This run uses the IHP SG13G2 PDK with a modified .lib file. The gates' delay, capacitance and power values were changed, so the results differ from those of the original IHP SG13G2. The other PDK files (.lef, .gds, wire RC) are unchanged.

## src/rtl/mem_rd_pkg.sv

```systemverilog
// mem_rd_pkg: shared definitions for the memory read-side controller.
//   - rd_state_e : controller state encoding
//   - DEF_*      : default parameter values for mem_read_ctrl
//   - MAX_RD_LAT : largest supported RAM read latency
//   - LAT_CNT_W  : width of the read-latency wait counter
package mem_rd_pkg;

    typedef enum logic [1:0] {
        StInit  = 2'b00,
        StIdle  = 2'b01,
        StIssue = 2'b10,
        StWait  = 2'b11
    } rd_state_e;

    localparam int unsigned DEF_ADDR_W = 4;
    localparam int unsigned DEF_DATA_W = 8;
    localparam int unsigned DEF_RD_LAT = 1;
    localparam int unsigned MAX_RD_LAT = 4;

    // Counter holds RD_LAT-1, so it only needs to reach MAX_RD_LAT-1.
    localparam int unsigned LAT_CNT_W = $clog2(MAX_RD_LAT);

endpackage

```

## src/rtl/mem_read_scan_tick.sv

```systemverilog
// mem_read_scan_tick: autoscan prescaler. Emits a one-cycle tick every DIV clocks
// while enabled; a synchronous clear restarts the count.
// Ports:
//   clk  - system clock
//   rst  - asynchronous active-high reset
//   en   - count enable
//   clr  - synchronous clear (wins over en)
//   tick - one-cycle pulse at the end of each DIV-clock period
module mem_read_scan_tick #(
    parameter int unsigned DIV = 10_000_000
) (
    input  logic clk,
    input  logic rst,
    input  logic en,
    input  logic clr,
    output logic tick
);

    localparam int unsigned CNT_W = (DIV > 1) ? $clog2(DIV) : 1;
    localparam logic [CNT_W-1:0] LAST = CNT_W'(DIV - 1);

    logic [CNT_W-1:0] cnt_q, cnt_d;

    always_comb begin
        cnt_d = cnt_q;
        if (clr) begin
            cnt_d = '0;
        end else if (en) begin
            cnt_d = (cnt_q == LAST) ? '0 : cnt_q + CNT_W'(1);
        end
    end

    assign tick = en & ~clr & (cnt_q == LAST);

    always_ff @(posedge clk or posedge rst) begin
        if (rst) begin
            cnt_q <= '0;
        end else begin
            cnt_q <= cnt_d;
        end
    end

endmodule

```

## src/rtl/mem_read_ctrl.sv

```systemverilog
// mem_read_ctrl: read-side controller for the on-board memory path. Front-panel
// step/reload pulses walk an address counter through a synchronous-read RAM port;
// the last word read and its address are held for the display/LED logic.
// Optional build macro: MEM_READ_AUTOSCAN_EN adds a SCAN_DIV prescaler whose tick
// acts as an extra step source while scan_en=1.
// Ports:
//   clk, rst      - clock, asynchronous active-high reset
//   step_pulse    - advance address by one, then read
//   reload_pulse  - re-read the current address
//   scan_en       - autoscan enable (unused without the macro)
//   mem_en        - registered RAM read enable, one cycle per read
//   mem_addr      - registered RAM read address
//   mem_dout      - RAM read data
//   data_out      - last captured word
//   addr_out      - address of data_out
//   data_valid    - data_out is current for addr_out
//   busy          - controller is not idle
module mem_read_ctrl
    import mem_rd_pkg::*;
#(
    parameter int unsigned ADDR_W   = DEF_ADDR_W,
    parameter int unsigned DATA_W   = DEF_DATA_W,
    parameter int unsigned RD_LAT   = DEF_RD_LAT,
    parameter int unsigned SCAN_DIV = 10_000_000
) (
    input  logic              clk,
    input  logic              rst,
    input  logic              step_pulse,
    input  logic              reload_pulse,
    input  logic              scan_en,
    output logic              mem_en,
    output logic [ADDR_W-1:0] mem_addr,
    input  logic [DATA_W-1:0] mem_dout,
    output logic [DATA_W-1:0] data_out,
    output logic [ADDR_W-1:0] addr_out,
    output logic              data_valid,
    output logic              busy
);

    localparam logic [LAT_CNT_W-1:0] LAT_LOAD = LAT_CNT_W'(RD_LAT - 1);

    rd_state_e             state_q, state_d;
    logic [ADDR_W-1:0]     addr_q, addr_d;
    logic                  pend_q, pend_d;
    logic [LAT_CNT_W-1:0]  cnt_q, cnt_d;
    logic                  mem_en_q, mem_en_d;
    logic [ADDR_W-1:0]     mem_addr_q, mem_addr_d;
    logic [DATA_W-1:0]     data_q, data_d;
    logic [ADDR_W-1:0]     addr_out_q, addr_out_d;
    logic                  valid_q, valid_d;

    logic scan_tick;
    logic step_any;

`ifdef MEM_READ_AUTOSCAN_EN
    mem_read_scan_tick #(
        .DIV (SCAN_DIV)
    ) u_scan_tick (
        .clk  (clk),
        .rst  (rst),
        .en   (scan_en),
        .clr  (~scan_en),
        .tick (scan_tick)
    );
`else
    logic unused_scan;
    assign unused_scan = scan_en ^ (SCAN_DIV == 32'd0);
    assign scan_tick   = 1'b0;
`endif

    assign step_any = step_pulse | scan_tick;

    always_comb begin
        state_d    = state_q;
        addr_d     = addr_q;
        pend_d     = pend_q;
        cnt_d      = cnt_q;
        data_d     = data_q;
        addr_out_d = addr_out_q;
        valid_d    = valid_q;

        unique case (state_q)
            StInit: begin
                // Automatic read of address 0 after every reset.
                state_d = StIssue;
            end
            StIdle: begin
                if (step_any || pend_q) begin
                    addr_d  = addr_q + ADDR_W'(1);
                    pend_d  = 1'b0;
                    state_d = StIssue;
                end else if (reload_pulse) begin
                    state_d = StIssue;
                end
            end
            StIssue: begin
                cnt_d   = LAT_LOAD;
                state_d = StWait;
            end
            StWait: begin
                if (cnt_q == '0) begin
                    data_d     = mem_dout;
                    addr_out_d = mem_addr_q;
                    valid_d    = 1'b1;
                    state_d    = StIdle;
                end else begin
                    cnt_d = cnt_q - LAT_CNT_W'(1);
                end
            end
        endcase

        // One-deep step queue while a read is in flight; reloads are dropped.
        if (state_q != StIdle && step_any) begin
            pend_d = 1'b1;
        end

        // Output registers are loaded on entry to ISSUE so they are high during it.
        mem_en_d   = (state_d == StIssue);
        mem_addr_d = (state_d == StIssue) ? addr_d : mem_addr_q;
        if (state_d == StIssue) begin
            valid_d = 1'b0;
        end
    end

    always_ff @(posedge clk or posedge rst) begin
        if (rst) begin
            state_q    <= StInit;
            addr_q     <= '0;
            pend_q     <= 1'b0;
            cnt_q      <= '0;
            mem_en_q   <= 1'b0;
            mem_addr_q <= '0;
            data_q     <= '0;
            addr_out_q <= '0;
            valid_q    <= 1'b0;
        end else begin
            state_q    <= state_d;
            addr_q     <= addr_d;
            pend_q     <= pend_d;
            cnt_q      <= cnt_d;
            mem_en_q   <= mem_en_d;
            mem_addr_q <= mem_addr_d;
            data_q     <= data_d;
            addr_out_q <= addr_out_d;
            valid_q    <= valid_d;
        end
    end

    assign mem_en     = mem_en_q;
    assign mem_addr   = mem_addr_q;
    assign data_out   = data_q;
    assign addr_out   = addr_out_q;
    assign data_valid = valid_q;
    assign busy       = (state_q != StIdle);

endmodule

```

## config.mk

```make
export PLATFORM = ihp-sg13g2
export DESIGN_NAME = mem_read_ctrl
export DESIGN_NICKNAME = d
export VERILOG_FILES = /design/src/rtl/mem_rd_pkg.sv /design/src/rtl/mem_read_scan_tick.sv /design/src/rtl/mem_read_ctrl.sv
export SDC_FILE = /design/constraint.sdc
export NUM_CORES = 1
export LEC_CHECK = 0
export BUFFER_PORTS_ARGS = -buffer_cell sg13g2_buf_2
export CORE_MARGIN = 20
export CORE_UTILIZATION = 40
export CTS_CLUSTER_SIZE = 6
export DETAILED_ROUTE_END_ITERATION = 16
export LIB_FILES = /design/modified/sg13g2_stdcell_typ_1p20V_25C.lib
export PLACE_DENSITY = 0.65
export SLEW_MARGIN = 20
export SYNTH_ARGS = -nofsm -noshare
export SYNTH_HDL_FRONTEND = slang
export SYNTH_SLANG_ARGS = --single-unit
```

## constraint.sdc

```tcl
create_clock -name clk -period 2 [get_ports clk]
set_clock_uncertainty 0.15 [all_clocks]
set_input_delay 0.1 -clock clk [delete_from_list [all_inputs] [get_ports clk]]
set_output_delay 0.1 -clock clk [all_outputs]
set_load 0.02 [all_outputs]
```

## ihp-sg13g2_excerpts/config.mk

```make
# Some lines of ihp-sg13g2/config.mk
# A value set with ?= is a default, which the design's own settings replace.
export DONT_USE_CELLS += \
sg13g2_lgcp_1 \
sg13g2_sighold \
sg13g2_slgcp_1 \
sg13g2_dfrbp_2
export IO_PLACER_V ?= Metal2
export IO_PLACER_H ?= Metal3
export MIN_ROUTING_LAYER    ?= Metal2
export MAX_ROUTING_LAYER    ?= Metal5
```

## ihp-sg13g2_excerpts/tech.lef

```lef
# Some lines of ihp-sg13g2/lef/sg13g2_tech.lef
LAYER Metal1
  TYPE ROUTING ;
  DIRECTION HORIZONTAL ;
  PITCH 0.42 ;
  WIDTH 0.16 ;
END Metal1
LAYER Metal2
  TYPE ROUTING ;
  DIRECTION VERTICAL ;
  PITCH 0.48 ;
  WIDTH 0.20 ;
END Metal2
LAYER Metal3
  TYPE ROUTING ;
  DIRECTION HORIZONTAL ;
  PITCH 0.42 ;
  WIDTH 0.20 ;
END Metal3
LAYER Metal4
  TYPE ROUTING ;
  DIRECTION VERTICAL ;
  PITCH 0.48 ;
  WIDTH 0.20 ;
END Metal4
LAYER Metal5
  TYPE ROUTING ;
  DIRECTION HORIZONTAL ;
  PITCH 0.42 ;
  WIDTH 0.20 ;
END Metal5
# Some lines of ihp-sg13g2/lef/sg13g2_stdcell.lef
SITE CoreSite
  CLASS CORE ;
  SIZE 0.48 BY 3.78 ;
END CoreSite
```

## ihp-sg13g2_excerpts/setRC.tcl

```tcl
# Some lines of ihp-sg13g2/setRC.tcl
# kohm/um and pF/um, for estimates until the routed wires are extracted.
set_layer_rc -layer Metal2 -resistance 2.53519E-03 -capacitance 1.69121E-04
set_layer_rc -layer Metal3 -resistance 1.54329E-03 -capacitance 1.82832E-04
set_layer_rc -layer Metal4 -resistance 6.31424E-04 -capacitance 1.66454E-04
set_layer_rc -layer Metal5 -resistance 6.84051E-04 -capacitance 8.57431E-05
set_wire_rc -signal -resistance 2.07259E-03 -capacitance 1.73072E-04
set_wire_rc -clock -resistance 2.48603E-03 -capacitance 1.44812E-04
```

## ihp-sg13g2_excerpts/modified/cells.lib

```liberty
/* modified .lib (not the original values) */
/* Excerpt of the modified library that the flow read. It holds, for a selection of cell families,
   the type with the most total area after synthesis (run 1). Some cells of the worst setup path
   after synthesis (run 1) are included. Some of that path's arcs have their delay table, with only
   the index points near the path's slews and loads. Where several tables fit an arc's edges, the
   slowest sets its delay; tables that set no delay on this path are left out. Further tables are
   examples, with their first few index points only. Other cells, attributes and tables are omitted.
   */
/* /design/modified/sg13g2_stdcell_typ_1p20V_25C.lib (modified) */
library (sg13g2_stdcell_typ_1p20V_25C) {
  delay_model : table_lookup;
  capacitive_load_unit (1,pf);
  leakage_power_unit : "1pW";
  time_unit : "1ns";
  voltage_unit : "1V";
  nom_voltage : 1.2;
  power_lut_template (POWER_7x7ds1) {
    variable_1 : input_transition_time;
    variable_2 : total_output_net_capacitance;
  }
  lu_table_template (TIMING_DELAY_7x7ds1) {
    variable_1 : input_net_transition;
    variable_2 : total_output_net_capacitance;
  }
  power_lut_template (passive_POWER_7x1ds1) {
    variable_1 : input_transition_time;
  }
  cell (sg13g2_a21oi_1) {
    area : 9.072;
    cell_leakage_power : 65.2519;
    pin (Y) {
      direction : "output";
      function : "!((A1*A2)+B1)";
      max_capacitance : 0.3;
      timing () {
        related_pin : "A1";
        timing_sense : negative_unate;
        timing_type : combinational;
        cell_rise (TIMING_DELAY_7x7ds1) {
          index_1 ("0.0186, 0.0966");
          index_2 ("0.001, 0.0234");
          values ( \
            "0.0333062, 0.126879", \
            "0.0515799, 0.149925" \
          );
        }
      }
    }
    pin (A1) {
      direction : "input";
      capacitance : 0.00379754;
    }
    pin (A2) {
      direction : "input";
      capacitance : 0.00384236;
    }
    pin (B1) {
      direction : "input";
      capacitance : 0.00362665;
    }
  }
  cell (sg13g2_buf_4) {
    area : 14.5152;
    cell_leakage_power : 337.354;
    pin (X) {
      direction : "output";
      function : "A";
      max_capacitance : 1.2;
      timing () {
        related_pin : "A";
        timing_sense : positive_unate;
        timing_type : combinational;
        cell_fall (TIMING_DELAY_7x7ds1) {
          index_1 ("0.0966, 0.174");
          index_2 ("0.001, 0.0936, 0.156");
          values ( \
            "0.0768807, 0.127092, 0.154481", \
            "0.0958843, 0.147702, 0.175066" \
          );
        }
      }
    }
    pin (A) {
      direction : "input";
      capacitance : 0.00436854;
    }
  }
  cell (sg13g2_dfrbpq_1) {
    area : 48.9888;
    cell_leakage_power : 469.675;
    pin (Q) {
      direction : "output";
      function : "IQ";
      max_capacitance : 0.3;
      timing () {
        related_pin : "CLK";
        timing_sense : non_unate;
        timing_type : rising_edge;
        cell_rise (TIMING_DELAY_7x7ds1) {
          index_1 ("0.0186, 0.0966, 0.174");
          index_2 ("0.0234, 0.039, 0.0648");
          values ( \
            "0.144011, 0.172167, 0.218882", \
            "0.168806, 0.197037, 0.24352", \
            "0.185413, 0.213636, 0.260112" \
          );
        }
      }
    }
    pin (CLK) {
      direction : "input";
      capacitance : 0.00351749;
      internal_power () {
        rise_power (passive_POWER_7x1ds1) {
          index_1 ("0.0186, 0.0966, 0.174");
          values ( \
            "0.0114887, 0.0110869, 0.0111144" \
          );
        }
      }
    }
    pin (D) {
      direction : "input";
      capacitance : 0.00180292;
    }
    pin (RESET_B) {
      direction : "input";
      capacitance : 0.00646006;
    }
    ff (IQ,IQN) {
      clear : "RESET_B'";
      clocked_on : "CLK";
      next_state : "D";
    }
  }
  cell (sg13g2_inv_1) {
    area : 5.4432;
    cell_leakage_power : 42.8422;
    pin (Y) {
      direction : "output";
      function : "!(A)";
      max_capacitance : 0.3;
      timing () {
        related_pin : "A";
        timing_sense : negative_unate;
        timing_type : combinational;
        cell_rise (TIMING_DELAY_7x7ds1) {
          index_1 ("0.0186, 0.0966");
          index_2 ("0.001, 0.0234, 0.039");
          values ( \
            "0.0162461, 0.0670686, 0.101228", \
            "0.0314684, 0.100629, 0.13615" \
          );
        }
      }
      internal_power () {
        related_pin : "A";
        rise_power (POWER_7x7ds1) {
          index_1 ("0.0186, 0.0966, 0.174");
          index_2 ("0.001, 0.0234, 0.039");
          values ( \
            "0.0018676, 0.00240161, 0.00239427", \
            "0.00186704, 0.00210435, 0.00219864", \
            "0.00209272, 0.00203583, 0.0020928" \
          );
        }
      }
    }
    pin (A) {
      direction : "input";
      capacitance : 0.00289612;
    }
  }
  cell (sg13g2_mux2_1) {
    area : 18.144;
    cell_leakage_power : 256.193;
    pin (X) {
      direction : "output";
      function : "(!S*A0)+(S*A1)";
      max_capacitance : 0.3;
      timing () {
        related_pin : "S";
        timing_sense : negative_unate;
        timing_type : combinational;
        when : "(A0 * !A1)";
        cell_rise (TIMING_DELAY_7x7ds1) {
          index_1 ("0.0186, 0.0966");
          index_2 ("0.001, 0.0234, 0.039");
          values ( \
            "0.114406, 0.182956, 0.226202", \
            "0.147374, 0.216027, 0.259287" \
          );
        }
      }
      internal_power () {
        related_pin : "S";
        rise_power (POWER_7x7ds1) {
          index_1 ("0.0186, 0.0966, 0.174");
          index_2 ("0.001, 0.0234");
          values ( \
            "0.0137967, 0.0143752", \
            "0.0136579, 0.014207", \
            "0.0136104, 0.014052" \
          );
        }
      }
    }
    pin (A0) {
      direction : "input";
      capacitance : 0.00228005;
    }
    pin (A1) {
      direction : "input";
      capacitance : 0.00236538;
    }
    pin (S) {
      direction : "input";
      capacitance : 0.00414125;
    }
  }
  cell (sg13g2_nand2_1) {
    area : 7.2576;
    cell_leakage_power : 56.0595;
    pin (Y) {
      direction : "output";
      function : "!(A*B)";
      max_capacitance : 0.3;
    }
    pin (A) {
      direction : "input";
      capacitance : 0.0034054;
    }
    pin (B) {
      direction : "input";
      capacitance : 0.00351418;
    }
  }
  cell (sg13g2_nand4_1) {
    area : 10.8864;
    pin (Y) {
      direction : "output";
      function : "!(A*B*C*D)";
      max_capacitance : 0.3;
      timing () {
        related_pin : "C";
        timing_sense : negative_unate;
        timing_type : combinational;
        cell_fall (TIMING_DELAY_7x7ds1) {
          index_1 ("0.0186, 0.0966");
          index_2 ("0.001, 0.0234");
          values ( \
            "0.0411786, 0.133699", \
            "0.0545168, 0.149293" \
          );
        }
      }
    }
    pin (A) {
      direction : "input";
      capacitance : 0.00338782;
    }
    pin (B) {
      direction : "input";
      capacitance : 0.0035522;
    }
    pin (C) {
      direction : "input";
      capacitance : 0.0035743;
    }
    pin (D) {
      direction : "input";
      capacitance : 0.00353922;
    }
  }
  cell (sg13g2_nor3_1) {
    area : 9.072;
    cell_leakage_power : 92.2316;
    pin (Y) {
      direction : "output";
      function : "!(A+B+C)";
      max_capacitance : 0.3;
      timing () {
        related_pin : "A";
        timing_sense : negative_unate;
        timing_type : combinational;
        cell_rise (TIMING_DELAY_7x7ds1) {
          index_1 ("0.0186, 0.0966");
          index_2 ("0.001, 0.0234");
          values ( \
            "0.048363, 0.173629", \
            "0.0644742, 0.19088" \
          );
        }
      }
    }
    pin (A) {
      direction : "input";
      capacitance : 0.00264966;
    }
    pin (B) {
      direction : "input";
      capacitance : 0.00265959;
    }
    pin (C) {
      direction : "input";
      capacitance : 0.00255091;
    }
  }
  cell (sg13g2_o21ai_1) {
    area : 9.072;
    cell_leakage_power : 79.7832;
    pin (Y) {
      direction : "output";
      function : "!((A1+A2)*B1)";
      max_capacitance : 0.3;
      timing () {
        related_pin : "A1";
        timing_sense : negative_unate;
        timing_type : combinational;
        cell_rise (TIMING_DELAY_7x7ds1) {
          index_1 ("0.0186, 0.0966");
          index_2 ("0.001, 0.0234, 0.039");
          values ( \
            "0.0594889, 0.199028, 0.294576", \
            "0.08486, 0.227868, 0.323668" \
          );
        }
      }
    }
    pin (A1) {
      direction : "input";
      capacitance : 0.00377614;
    }
    pin (A2) {
      direction : "input";
      capacitance : 0.00374147;
    }
    pin (B1) {
      direction : "input";
      capacitance : 0.00359479;
    }
  }
  cell (sg13g2_xnor2_1) {
    area : 14.5152;
    cell_leakage_power : 140.232;
    pin (Y) {
      direction : "output";
      function : "!(A^B)";
      max_capacitance : 0.3;
      timing () {
        related_pin : "A";
        timing_sense : non_unate;
        timing_type : combinational;
        cell_rise (TIMING_DELAY_7x7ds1) {
          index_1 ("0.0186, 0.0966");
          index_2 ("0.001, 0.0234");
          values ( \
            "0.0326377, 0.111849", \
            "0.0491627, 0.13115" \
          );
        }
      }
    }
    pin (A) {
      direction : "input";
      capacitance : 0.0047223;
    }
    pin (B) {
      direction : "input";
      capacitance : 0.00427418;
    }
  }
}
```

The following results are with the modified .lib, not the original.
**After elaboration in Yosys (flattened, before gate mapping)**

Cells that the tools add are included.

- Output and inout port bits: 19
- Memories kept: 0
- Latch bits: 0
- Register bits: 27
- Memory bits (read-only): 0
- Memory bits (writable): 0

- Multipliers: 0
- Div/mod/pow operators: 0
- $add $sub $neg: 2
- Shifts and indexed selects: 0
- $lt $le $gt $ge: 0
- Multiplexer cells: 14
- Reductions and logical operators: 13
- Bitwise logic cells: 0
- Equality and inequality tests: 6

Operator list:

| cell | number |
|---|---|
| nonzero test 2 bit | 5 |
| 2-to-1 mux 2 bit | 4 |
| 2-to-1 mux 4 bit | 2 |
| one-hot mux 2 bit (4 select lines) | 1 |
| AND reduction 2 bit | 4 |
| == test 2 bit (second input constant) | 3 |
| 2-to-1 mux 1 bit | 6 |
| adder 4 x 1 -> 4 bit (second input constant) | 1 |
| zero test 2 bit | 2 |
| one-hot mux 2 bit (2 select lines) | 1 |
| == test 2 x 1 -> 1 bit (second input constant) | 1 |
| != test 2 x 1 -> 1 bit (second input constant) | 1 |
| != test 2 bit (second input constant) | 1 |
| subtractor 2 x 1 -> 2 bit (second input constant) | 1 |
| logical AND 1 bit | 1 |
| logical OR 1 bit | 1 |

**Longest topological paths before layout**

Gate-level depths: netlist (run 1).

- Depth in word-level cells: 6
- Mapped depth: 5
- Gate-level depth less buffers: 4

**Least setup slack after synthesis (run 1)**

OpenSTA, ideal clock, no wires.

- Path kind: reg2reg
- Start: register state_q[1]
- End: register addr_out_q[0] (netlist: addr_out[0])
- Library setup time: 0.077 ns
- Path slack: 1.252 ns
- Arrival: 0.521 ns
- Data required time: 1.773 ns
- Clock period less this slack: 0.748 ns
- Stages on the path, launching flop included: 4
- Cells stage by stage: dfrbpq_1 -> nand4_1 -> buf_4 -> mux2_1

- Word-level cells in the longest chain between the ends: 2

RTL lines:

| what | RTL line | source |
|---|---|---|
| from (decl) | mem_read_ctrl.sv:42 | `rd_state_e state_q, state_d;` |
| from (signal assigned) | mem_read_ctrl.sv:127 | `state_q <= StInit;` |
| from (signal assigned) | mem_read_ctrl.sv:137 | `state_q <= state_d;` |
| == test 2 bit | mem_read_ctrl.sv:82 | `unique case (state_q)` |
| AND reduction 2 bit (no source line) | - |  |
| to (signal assigned) | mem_read_ctrl.sv:144 | `addr_out_q <= addr_out_d;` |
| to (decl) | mem_read_ctrl.sv:49 | `logic [ADDR_W-1:0] addr_out_q, addr_out_d;` |

No other way between the ends.
A chain may end at the register's enable or synchronous reset.

**Final worst setup path (run 1)**

- Start: register state_q[1]
- End: register data_q[1] (netlist: data_out[1])

- Word-level cells in the longest chain between the ends: 2

RTL lines:

| what | RTL line | source |
|---|---|---|
| == test 2 bit | mem_read_ctrl.sv:82 |  |
| AND reduction 2 bit (no source line) | - |  |
| to (signal assigned) | mem_read_ctrl.sv:143 | `data_q <= data_d;` |
| to (decl) | mem_read_ctrl.sv:48 | `logic [DATA_W-1:0] data_q, data_d;` |

No other way between the ends.

**Use of the excerpt's cells after synthesis (run 1)**

Cells by type:

| cell | number | total area (um^2) |
|---|---|---|
| dfrbpq_1 | 27 | 1322.7 |
| mux2_1 | 16 | 290.3 |
| inv_1 | 7 | 38.1 |
| xnor2_1 | 2 | 29.0 |
| o21ai_1 | 3 | 27.2 |
| nand2_1 | 3 | 21.8 |
| nand4_1 | 2 | 21.8 |
| a21oi_1 | 2 | 18.1 |
| nor3_1 | 2 | 18.1 |
| buf_4 | 1 | 14.5 |
| types not in the excerpt (8) | 10 | 105.2 |
| all cells | 75 | 1906.9 |

**Worst setup path after synthesis (run 1), arc by arc**

OpenSTA, ideal clock, no wires.

- Path kind: reg2reg
- Clock arrival at the launching flip-flop: 0.0000 ns

Arc by arc:

| cell | timing arc | transitions | slew at the input (ns) | fanout | load (pF) | arc delay (ns) | output arrival (ns) |
|---|---|---|---|---|---|---|---|
| dfrbpq_1 | CLK -> Q | rise -> rise | 0.0000 | 8 | 0.0319 | 0.1535 | 0.1535 |
| nand4_1 | C -> Y | rise -> fall | 0.0892 | 5 | 0.0206 | 0.1360 | 0.2894 |
| buf_4 | A -> X | fall -> fall | 0.1329 | 10 | 0.0398 | 0.1072 | 0.3966 |
| mux2_1 | S -> X | fall -> rise | 0.0369 | 1 | 0.0018 | 0.1246 | 0.5212 |

- Arrival: 0.5212 ns
- Data required time: 1.7729 ns
- Path slack: 1.2518 ns

The following results are with the modified .lib, not the original.
==> run summary, run 1 <==
The critical path goes through nand4_1 -> buf_1 -> mux2_1. The run gives 0 as the tap cell count. The clock net in this run drives a total of 27 sinks.

In the detailed route, the total length drawn on Metal4 is 18 um. The logs give 0 for the number of hold violations in the final report and 0.571 for the routability-driven placement congestion ratio. The count of boundary I/O pins is 32, and the remaining number of nets flagged by the antenna check after routing is 0.

The cell taking the most area after synthesis was sg13g2_dfrbpq_1. The sequential-to-total area share from yosys stat was 0.694. Dividing the detail-routed wire length by the instance count gives 25.6 um. The part of the cycle the worst path needs was 0.510; the critical path buffer and inverter count was 1. After synthesis the cells add up to 1910 sq um. The synthesized design contains 27 register bits. The time the final worst path needs with I/O delays and setup works out to 1.02 ns. The clock tree buffer depth came out at 2. The summed area of non-filler cells in the final layout was 2410 sq um.

The final total power came out at 2.21 mW. Max-cap violations in this run came to 0. The initial antenna violation count came out at 0. The class of the worst hold path is input port to asynchronous set/reset pin.

The clock-pin transition on the worst setup and hold timing paths is 0.07 ns. TritonCTS built the clock tree. The tools report the effective utilization at floorplan as 0.432.

The floorplan step set the die height to 109 um. At the worst endpoint, the arrival time is 0.95 ns. The most used flip-flop cell after synthesis is sg13g2_dfrbpq_1. The maximum ir drop on the vdd rail is 2000 uV. Setup violations remaining at the end of the flow were counted as 0. Data on the critical path is required at its endpoint by 1.93 ns. Summed over all layers, the routed wires come to 3180 um. The number of gates resized after CTS was 0. The tools report the non-filler instance count after layout as 124.

The fraction of layout instances using a drive strength above 1 was 0.323; the net count of the mapped netlist was 88. The antenna diode count is 0, and the aggregate negative setup slack is 0 ns. After the first detailed-routing iteration, the DRC count stood at 50.

Relative to the synthesized area, the layout overhead comes to 26.5%. The proportion of netlist area held by the largest area contributor works out to 0.694. The worst setup path is launched from a flip-flop. The maximum fanout encountered on the critical timing path is 8. The total Metal3 wirelength after detailed routing is 1610 um, and the number of post-CTS setup repair buffers is 0. The logs give 4 for the first-pass iteration count of the detailed router and 0.981 ns for the worst path setup slack after routing.

At the pin with the least slew margin, the transition time is 0.272 ns. The tree is rooted in a sg13g2_buf_2. Setup repair after global routing left no endpoint under its margin.

By instance count, the leading cell after synthesis is sg13g2_dfrbpq_1. Counting distinct cell types in the post-synthesis netlist gives 18. The layout filler cell count was 232.

The category of the worst setup path capture point is a flip-flop. The per-cell via count in the routed design is 5.51. The critical setup path kind was flip-flop to flip-flop. The detailed router put a total of 1550 um of wire on Metal2. The power per standard cell area was 916 nW/um^2. The overall die area is 11,900 sq um, and the number of placed cells counting well taps is 108.

TritonCTS created 5 clock buffers. The tools report the worst-case headroom to the max-slew limit as 0.892. The insertion delay to the later sink of the worst-skew pair was 0.16 ns. From left edge to right edge, the die measures 109 um. For the DRC violation count after routing, the log shows 0. For the number of pins with negative max-slew slack in the final report, the log shows 0. The post-synthesis average cell area is 25.4 sq um, and the number of standard cells after synthesis is 75. After synthesis, the cell types taking the most area are sg13g2_dfrbpq_1, sg13g2_mux2_1, sg13g2_inv_1, sg13g2_xnor2_1, sg13g2_xor2_1. For this design, the slowest cell found on the critical path is sg13g2_nand4_1.

The total overflow left after global routing is 0. On the worst path, the slowest cell contributes a delay of 0.25 ns. The tools report the maximum number of pins on one net before global-route repair as 9. In this run, post-CTS hold repair placed 10 buffers. The flow ran to the end, and the final reports show no timing, DRC or antenna violations. The logs give 1 for the number of warnings printed during yosys synthesis and 138 for the layout net count. For the wire length of the first global-routing pass, the log shows 5010 um. For the achievable frequency, the log shows 0.981 GHz.

The run gives 4410 sq um as the standard cell core area. Before CTS, the worst setup slack after placement is 0.986 ns. For the register-to-register setup slack, the log shows 0.98 ns. The commonest cells after synthesis are sg13g2_dfrbpq_1, sg13g2_mux2_1, sg13g2_inv_1.

In this run the number of H-tree levels came out at 2. The tools report the combined global-route utilization of all metal layers as 0.0396. During placement, the flow inserted port buffers numbering 30.

The logs give 0 for the number of max-fanout violations in the final report and 2350 um for the final HPWL from detailed placement. The number of global-route vias before repair was 770; the count of standard-cell rows was 17. For this design the static power due to leakage is 160 nW. The kind of cell with the highest combined delay along the critical path is simple AND/OR/NAND/NOR gates.

Summing over every cut layer, the via total after detailed routing is 683. Summing all placed instances gives a cell area of 2190 sq um.
[state kept, by name (all words and copies together) (netlist names)]
signal and flops:
data_valid 1, mem_addr 4, mem_en 1, pend_q 1, state_q 2, data_out 8
addr_out 4, cnt_q 2, addr_q 4
[layout make-up]
cell class | instances | area, sq um | share of cell area
timing repair buffer | 44 | 464 | 0.193
inverter | 9 | 52.6 | 0.0218
clock buffer | 6 | 54.4 | 0.0226
sequential | 27 | 1320 | 0.549
multi-input combinational | 38 | 517 | 0.214
[cells by family (layout without fill, tap and decap cells)]
family          count (synthesis)  after routing  share of synthesized area
compound gates                  6              6                     0.0314
simple gates                   12             12                     0.0571
flops                          27             27                      0.694
buf+inv                        10             59                     0.0352
mux                            16             16                      0.152
xor+xnor                        4              4                     0.0304
[metal layers]
metal / GRT usage / part of all wire
Metal5: 0 / 0
Metal4: 0 / 0.0057
Metal3: 0.0717 / 0.51
Metal2: 0.0881 / 0.49
[layout by cell type, fill, tap and decap left out, types with 2 or more instances in the layout]
master / count
sg13g2_nand4_1: 2
sg13g2_xnor2_1: 2
sg13g2_a21oi_1: 2
sg13g2_inv_1: 7
sg13g2_nor3_1: 2
sg13g2_nand2_1: 3
sg13g2_o21ai_1: 3
sg13g2_inv_2: 2
sg13g2_xor2_1: 2
sg13g2_mux2_1: 16
sg13g2_dlygate4sd3_1: 10
sg13g2_buf_2: 36
sg13g2_dfrbpq_1: 27
sg13g2_buf_1: 4
[final timing paths]
kind | startpoint | to | cells past startpoint
max in group asynchronous | rst | mem_en | 4
max | state_q[1] | data_out[1] | 3
max reg2reg | state_q[1] | data_out[1] | 3
min | rst | addr_q[3] | 2
min in group clk | addr_q[3] | addr_q[3] | 1
min reg2reg | addr_q[3] | addr_q[3] | 1
[metrics by stage]
step | util | hold slack (ns)
after floorplan | - | 0.00923
after global placement | 0.497 | 0.0180
after detailed placement | 0.497 | 0.0189
after CTS | 0.547 | 0.0141
after global routing | 0.547 | 0.00969
final | 0.547 | 0.0222
[where the power goes]
part,switching [mW],internal (mW),total (mW)
clock,0.124,0.0909,0.215
combinational,0.307,0.475,0.782
sequential,0.0906,1.12,1.21
(Power assumes the default switching activity.)
==> inputs of run 2 (changes only) <==
--- a/config.mk
+++ b/config.mk
@@ -11,7 +11,7 @@
 export CTS_CLUSTER_SIZE = 6
 export DETAILED_ROUTE_END_ITERATION = 16
 export LIB_FILES = /design/modified/sg13g2_stdcell_typ_1p20V_25C.lib
-export PLACE_DENSITY = 0.65
+export PLACE_DENSITY = 0.68
 export SLEW_MARGIN = 20
 export SYNTH_ARGS = -nofsm -noshare
 export SYNTH_HDL_FRONTEND = slang
==> constraint.sdc (replaced) <==
create_clock -name clk -period 0.9 [get_ports clk]
set_clock_uncertainty 0.15 [all_clocks]
set_input_delay 0.045 -clock clk [delete_from_list [all_inputs] [get_ports clk]]
set_output_delay 0.045 -clock clk [all_outputs]
set_load 0.02 [all_outputs]
The following results are with the modified .lib, not the original.
==> run summary, run 2 (synthesized netlist as in run 1, its figures left out) <==
For the count of standard-cell rows, the log shows 17 (unchanged). Count of boundary I/O pins: 32 (unchanged). Buffer type at the clock tree root: sg13g2_buf_2 (unchanged). The final-report setup violation count came out at 0 (unchanged).

Delay of the slowest cell on the worst path: 0.28 ns (was 0.25 ns). The per-cell via count in the routed design is 5.46 (was 5.51), and the number of max-cap violations is 0 (unchanged). The residual overflow from global routing is 0 (unchanged), and the number of buffers inserted during clock tree synthesis is 5 (unchanged). The wire length of the first global-routing pass was 5500 um (was 5010 um). The critical setup path kind is input port to flip-flop (was flip-flop to flip-flop).

For the number of max-fanout violations in the final report, the log shows 0 (unchanged). For the final HPWL from detailed placement, the log shows 2580 um (was 2350 um). Slowest cell on the critical path: sg13g2_dlygate4sd3_1 (was sg13g2_nand4_1).

The DRC violation count after routing was 0 (unchanged). The mean routed wirelength per cell works out to 27.1 um (was 25.6 um). Most common library cell in the layout ignoring fill and taps: sg13g2_buf_2 (unchanged). The number of post-CTS setup repair buffers was 0 (unchanged); the worst-case headroom to the max-slew limit was 0.918 (was 0.892). The logs give 142 (was 138) for the layout net count and 0 (unchanged) for the remaining number of nets flagged by the antenna check after routing. The end of the worst register-to-register path was mem_addr[3] (was data_out[1]). The worst reg2reg path depth was 4 (was 3). The maximum fanout encountered on the critical timing path is 7 (was 8), and the antenna diode count is 0 (unchanged). The number of I/O port buffers was 30 (unchanged). Startpoint of the lowest-slack register-to-register path: state_q[1] (unchanged). The tools report the count of routing violations after the opening detailed-route iteration as 37 (was 50). The run gives 3470 um (was 3180 um) as the routed wire length. Most frequent cells in the layout: sg13g2_buf_2, sg13g2_dfrbpq_1, sg13g2_mux2_1 (unchanged). For the clock tree buffer depth, the log shows 2 (unchanged).

The run gives 4410 sq um (unchanged) as the standard cell core area. The area growth from synthesis to layout was 28.4% (was 26.5%); the maximum ir drop on the vdd rail was 21,900 uV (was 2000 uV). The clock-pin transition on the worst setup and hold timing paths came out at 0.06 ns (was 0.07 ns). Chain of cells forming the critical path: dlygate4sd3_1 -> buf_2 -> nor2_2 -> a21oi_2 -> mux2_1 (was nand4_1 -> buf_1 -> mux2_1). The overall die area is 11,900 sq um (unchanged). For the quantity of gates resized following cts, the log shows 0 (unchanged). The element type at the critical path start was an input port (was a flip-flop). The insertion delay to the later sink of the worst-skew pair is 0.16 ns (about the same). For the finished layout, the period the worst path requires is 0.810 ns.

The number of cells on the worst hold path is 1. The layout filler cell count came out at 238 (was 232). The tools report the wire length on Metal2 as 2120 um (was 1550 um). The total number of H-tree levels is 2 (unchanged), and the effective utilization at floorplan is 0.432 (unchanged). The sink of the worst hold path was addr_q[3]. Endpoint required time on the critical path: 0.84 ns (was 1.93 ns). TritonCTS built the clock tree.

Based on the critical path, the design can be clocked at up to 1.23 GHz. The flow ran to the end, and the final reports show no timing, DRC or antenna violations. The power per standard cell area was 2020 nW/um^2 (was 916 nW/um^2); the hold buffer count at CTS was 11 (was 10). First-pass iteration count of the detailed router: 5 (was 4). The number of global-route vias before repair came out at 775 (was 770). The slew at the pin closest to its max-slew limit was 0.205 ns (was 0.272 ns). The flip-flop count of the largest register, all copies and words added works out to 8 (unchanged).

The total number of clock tree sinks was 27 (unchanged). For the aggregate negative setup slack, the log shows 0 ns (unchanged). Setup repair after global routing left no endpoint under its margin. For the register-to-register setup slack, the log shows 0.11 ns (was 0.98 ns). The chip height is 109 um (unchanged).

The combined global-route utilization of all metal layers was 0.0443 (was 0.0396). The initial antenna violation count came out at 0 (unchanged). For the total Metal3 wirelength after detailed routing, the log shows 1290 um (was 1610 um). Part of the cycle the worst path needs: 0.900. The class of the worst hold path was flip-flop to flip-flop (was input port to asynchronous set/reset pin). The logs give 156 nW (was 160 nW) for the static leakage and 59 um (was 18 um) for the routed wire length on Metal4. The data arrival at the endpoint of the critical path came out at 0.75 ns (was 0.95 ns). The tightest hold margin is 0.0302 ns (was 0.0222 ns), and the fraction of layout instances using a drive strength above 1 is 0.313 (was 0.323). The number of pins with negative max-slew slack in the final report was 0 (unchanged). The worst hold path begins at addr_q[3]. The via total after detailed routing came out at 699 (was 683). The width of the die came out at 109 um (unchanged).

The maximum number of pins on one net before global-route repair is 9 (unchanged). The logs give 0 (unchanged) for the number of hold violations in the final report and 0.528 (was 0.571) for the routability-driven placement congestion ratio. The tools report the category of the worst setup path capture point as a flip-flop (unchanged). Tap cell count: 0 (unchanged).
## run 2: cell count changes in the layout (fill, tap and decap cells not counted)
| cell | change |
|---|---|
| sg13g2_dlygate4sd3_1 | +1 |
| sg13g2_buf_1 | +3 |
## run 2: worst max path at each step
stage | end | slack (ns) | from | cells past startpoint
CTS | mem_addr[0] | 0.1 | step_pulse | 5
global route | mem_addr[3] | 0.06 | state_q[1] | 4
floorplan | addr_out[0] | 0.13 | rst | 1
global placement | data_out[6] | 0.14 | state_q[1] | 3
detailed placement | mem_addr[3] | 0.13 | state_q[1] | 4
finish | mem_addr[0] | 0.09 | step_pulse | 5
## run 2: area by class of cell
cell class                      instances  area, sq um  area share
Timing Repair Buffer                   48          503       0.205
Sequential cell                        27         1320       0.540
Inverter                                9         52.6      0.0215
Clock buffer                            6         54.4      0.0222
Multi-Input combinational cell         38          517       0.211
## run 2: layer usage
layer,vias up,global-route usage,share of wire
Metal3,13,0.0601,0.37
Metal2,307,0.126,0.61
Metal4,0,0,0.017
Metal1,379,-,-
Metal5,-,0,0
## run 2: through the flow
stage	util	power (mW)	instances	instance area, sq um	setup slack [ns]
after CTS	0.555	5.01	128	2450	0.0977
final	0.555	4.96	128	2450	0.0902
after global placement	0.502	4.45	111	2220	0.137
after floorplan	-	3.86	75	1910	0.132
after global routing	0.555	5.19	128	2450	0.0591
after detailed placement	0.502	4.50	111	2220	0.126
## run 2: report_power, final
part / internal, mW / switching (mW)
Sequential: 2.50 / 0.214
Combinational: 1.08 / 0.698
Clock: 0.202 / 0.270
Total: 3.78 / 1.18
## run 2: worst max-delay path: cells and delay by family
family | cells | cell delay [ns]
buf+inv | 2 | 0.34
mux | 1 | 0.15
simple gates | 1 | 0.09
compound gates | 1 | 0.12
==> inputs of run 3 (changes only) <==
--- a/config.mk
+++ b/config.mk
@@ -5,13 +5,14 @@
 export SDC_FILE = /design/constraint.sdc
 export NUM_CORES = 1
 export LEC_CHECK = 0
+export ABC_AREA = 1
 export BUFFER_PORTS_ARGS = -buffer_cell sg13g2_buf_2
 export CORE_MARGIN = 20
 export CORE_UTILIZATION = 40
 export CTS_CLUSTER_SIZE = 6
 export DETAILED_ROUTE_END_ITERATION = 16
 export LIB_FILES = /design/modified/sg13g2_stdcell_typ_1p20V_25C.lib
-export PLACE_DENSITY = 0.68
+export PLACE_DENSITY = 0.67
 export SLEW_MARGIN = 20
 export SYNTH_ARGS = -nofsm -noshare
 export SYNTH_HDL_FRONTEND = slang
The following results are with the modified .lib, not the original.
==> run summary, run 3 <==
The time the final worst path needs with I/O delays and setup was 0.832 ns (was 0.810 ns); the endpoint required time on the critical path was 0.82 ns (was 0.84 ns). Number of max-cap violations: 0 (unchanged). Synth area leaders: sg13g2_dfrbpq_1, sg13g2_mux2_1, sg13g2_nand2_1, sg13g2_mux2_2, sg13g2_inv_1 (was sg13g2_dfrbpq_1, sg13g2_mux2_1, sg13g2_inv_1, sg13g2_xnor2_1, sg13g2_xor2_1).

The class of the worst hold path is input port to asynchronous set/reset pin (was flip-flop to flip-flop). For the number of buffers inserted during clock tree synthesis, the log shows 5 (unchanged). The tools report the number of pins with negative max-slew slack in the final report as 0 (unchanged). The combined global-route utilization of all metal layers was 0.0424 (was 0.0443). The tools report the maximum ir drop on the vdd rail as 14,500 uV (was 21,900 uV).

The delay of the slowest cell on the worst path is 0.28 ns (about the same), and the effective utilization at floorplan is 0.439 (was 0.432). The run gives 0.13 ns (was 0.11 ns) as the register-to-register setup slack. For the final-report setup violation count, the log shows 0 (unchanged). The number of I/O port buffers is 30 (unchanged), and the critical path buffer and inverter count is 3 (was 2). Chain of cells forming the critical path: dlygate4sd3_1 -> buf_2 -> nor4_1 -> nor2_2 -> buf_1 -> o21ai_1 (was dlygate4sd3_1 -> buf_2 -> nor2_2 -> a21oi_2 -> mux2_1).

The tools report the number of post-CTS setup repair buffers as 0 (unchanged). The layout filler cell count was 235 (was 238); the standard cell core area was 4470 sq um (was 4410 sq um). The wire length of the first global-routing pass is 5470 um (was 5500 um), and the area used by multi-input combinational logic is 543 sq um (was 517 sq um).

The critical setup path kind was input port to flip-flop (unchanged). The post-synthesis average cell area is 22.3 sq um (was 25.4 sq um). The slowest cell on the critical path is sg13g2_dlygate4sd3_1 (unchanged). Leading post-synthesis cells by instance count: sg13g2_dfrbpq_1, sg13g2_nand2_1, sg13g2_inv_1 (was sg13g2_dfrbpq_1, sg13g2_mux2_1, sg13g2_inv_1). TritonCTS built the clock tree. The run gives 0.673 (was 0.694) as the sequential-to-total area share from yosys stat. Clock-pin transition on the worst setup and hold timing paths: 0.04 ns (was 0.06 ns).

Most frequent cells in the layout: sg13g2_buf_2, sg13g2_dfrbpq_1, sg13g2_nand2_1 (was sg13g2_buf_2, sg13g2_dfrbpq_1, sg13g2_mux2_1). The routability-driven placement congestion ratio was 0.526 (was 0.528). The proportion of netlist area held by the largest area contributor came out at 0.673 (was 0.694). The maximum number of pins on one net before global-route repair came out at 9 (unchanged).

The tools report the timing startpoint of the critical path as reload_pulse (was step_pulse). The aggregate negative setup slack came out at 0 ns (unchanged). Setup repair after global routing left no endpoint under its margin.

The mean routed wirelength per cell is 23.9 um (was 27.1 um), and the power per standard cell area is 1940 nW/um^2 (was 2020 nW/um^2). The footprint of the flip-flops and latches is 1320 sq um (unchanged), and the part of the cycle the worst path needs is 0.924 (was 0.900). The total number of clock tree sinks was 27 (unchanged). The number of hold violations in the final report was 0 (unchanged); the area growth from synthesis to layout was 31.5% (was 28.4%). The logs give 2600 um (was 2580 um) for the final HPWL from detailed placement and 152 nW (was 156 nW) for the static leakage. The first-pass iteration count of the detailed router was 3 (was 5); the number of global-route vias before repair was 837 (was 775). The layout net count was 154 (was 142); the insertion delay to the later sink of the worst-skew pair was 0.15 ns (was 0.16 ns). The achievable frequency was 1.20 GHz (was 1.23 GHz). End of the worst register-to-register path: data_out[7] (was mem_addr[3]). The element type at the critical path start was an input port (unchanged).

The run gives 3350 um (was 3470 um) as the routed wire length. The flow ran to the end, and the final reports show no timing, DRC or antenna violations. The placement-stage worst setup slack is 0.126 ns (about the same), and the number of max-fanout violations in the final report is 0 (unchanged).

The tools report the antenna diode count as 0 (unchanged). The width of the die came out at 110 um (was 109 um). The critical path's top delay family was buffers and inverters (unchanged). The number of warnings printed during yosys synthesis is 1 (unchanged). Worst reg2reg path depth: 5 (was 4). The logs give 101 (was 88) for the net count of the mapped netlist and 2 (unchanged) for the total number of H-tree levels.

The area of the mapped netlist was 1960 sq um (was 1910 sq um). The category of the worst setup path capture point was a flip-flop (unchanged). The flip-flop count of the largest register, all copies and words added came out at 8 (unchanged). The run gives 88 (was 75) as the number of standard cells after synthesis. The clock tree buffer depth was 2 (unchanged); the fraction of layout instances using a drive strength above 1 was 0.371 (was 0.313). The residual overflow from global routing was 0 (unchanged). Cell depth of the worst setup path: 6 (was 5). For the wire length on Metal2, the log shows 1740 um (was 2120 um).

The run gives 0 (unchanged) as the tap cell count. The slew at the pin closest to its max-slew limit was 0.165 ns (was 0.205 ns). The tools report the quantity of gates resized following cts as 0 (unchanged). The tools report the DRC violation count after routing as 0 (unchanged). Most common library cell in the layout ignoring fill and taps: sg13g2_buf_2 (unchanged). Cell taking the most area after synthesis: sg13g2_dfrbpq_1 (unchanged).

Buffer type at the clock tree root: sg13g2_buf_4 (was sg13g2_buf_2). The leading cell type by number of instances after synthesis was sg13g2_dfrbpq_1 (unchanged). The worst path setup slack after routing was 0.0684 ns (was 0.0902 ns); the chip height was 110 um (was 109 um). For the data arrival at the endpoint of the critical path, the log shows 0.75 ns (about the same). Most common flop cell mapped by yosys: sg13g2_dfrbpq_1 (unchanged). The count of standard-cell rows is 17 (unchanged). The routed wire length on Metal4 was 8 um (was 59 um). The per-cell via count in the routed design came out at 5.26 (was 5.46).

The logs give 0 (unchanged) for the remaining number of nets flagged by the antenna check after routing and 0.578 (was 0.555) for the fraction of the core area covered by cells at the end of the flow. Via total after detailed routing: 737 (was 699). For the count of boundary I/O pins, the log shows 32 (unchanged). Startpoint of the lowest-slack register-to-register path: state_q[1] (unchanged). The count of routing violations after the opening detailed-route iteration is 19 (was 37), and the number of library cell types mapped by synthesis is 19 (was 18).

The initial antenna violation count is 0 (unchanged), and the maximum fanout encountered on the critical timing path is 6 (was 7). The overall die area is 12,100 sq um (was 11,900 sq um), and the worst-case headroom to the max-slew limit is 0.934 (was 0.918). End point of the critical path: data_valid (was mem_addr[0]).

The tools report the total Metal3 wirelength after detailed routing as 1600 um (was 1290 um). The number of flip-flops and latches in the synthesized netlist came out at 27 (unchanged).
==> run 3: cell count changes after synthesis, moves of 2 or more <==
| cell | delta |
|---|---|
| sg13g2_o21ai_1 | +2 |
| sg13g2_mux2_2 | +4 |
| sg13g2_mux2_1 | -9 |
| sg13g2_inv_1 | +5 |
| sg13g2_xor2_1 | -2 |
| sg13g2_nand2_1 | +10 |
| sg13g2_nor3_1 | -2 |
| sg13g2_nand2_2 | +2 |
| sg13g2_inv_2 | -2 |
| sg13g2_nor2_1 | +2 |
==> run 3: worst min-delay path by stage <==
stage                 from  cells after the start     endpoint
2_1_floorplan   step_pulse                      2       pend_q
4_1_cts                rst                      2  data_out[5]
6_report               rst                      2  data_out[5]
3_5_place_dp   mem_addr[2]                      2  mem_addr[2]
3_3_place_gp   mem_addr[2]                      2  mem_addr[2]
5_1_grt                rst                      2  data_out[5]
==> run 3: timing repair <==
item,in CTS,in global routing
hold endpoints to repair,17,0
endpoints found under the setup margin,0,0
hold buffers,10,0
==> run 3: cell type report <==
class,count,share of cell area
Clock buffer,6,0.0316
Timing Repair Buffer,47,0.217
Multi-Input combinational cell,47,0.210
Sequential cell,27,0.512
Inverter,13,0.0295
==> run 3: metrics by stage <==
stage | std cells | instance area (sq um) | hold slack [ns] | power (mW)
floorplan | 88 | 1970 | -0.0147 | 3.81
global placement | 124 | 2340 | 0.0292 | 4.37
detailed placement | 124 | 2340 | 0.0327 | 4.42
CTS | 140 | 2580 | 0.00486 | 5.08
global route | 140 | 2580 | 0.00311 | 5.28
finish | 140 | 2580 | 0.00513 | 5.02
==> run 3: kinds of logic (layout without fill, tap and decap cells) <==
family | Yosys count | after routing | synth area share
DFF | 27 | 27 | 0.673
and+or+nand+nor | 26 | 26 | 0.115
buffers and inverters | 14 | 66 | 0.0508
muxes | 11 | 11 | 0.105
AOI/OAI and AO/OA | 7 | 7 | 0.0332
xor gates and xnor gates | 3 | 3 | 0.0222
==> run 3: report_power, final <==
part	total, mW	internal [mW]	switching [mW]
registers	2.67	2.47	0.200
clock network	0.622	0.342	0.280
logic	1.73	0.990	0.741
==> run 3: layer usage <==
metal / global-route usage / part of all wire / up-vias
Metal1: - / - / 412
Metal2: 0.103 / 0.52 / 323
Metal3: 0.0706 / 0.48 / 2
Metal4: 0 / 0.0024 / 0
Metal5: 0 / 0 / -
==> run 3: worst register-to-register path: stages, from the launching register on <==
cell and delay, ns:
sg13g2_dfrbpq_1 0.15, sg13g2_nand2_2 0.04, sg13g2_inv_4 0.03, sg13g2_nand2_2 0.06, sg13g2_buf_2 0.11, sg13g2_mux2_2 0.15
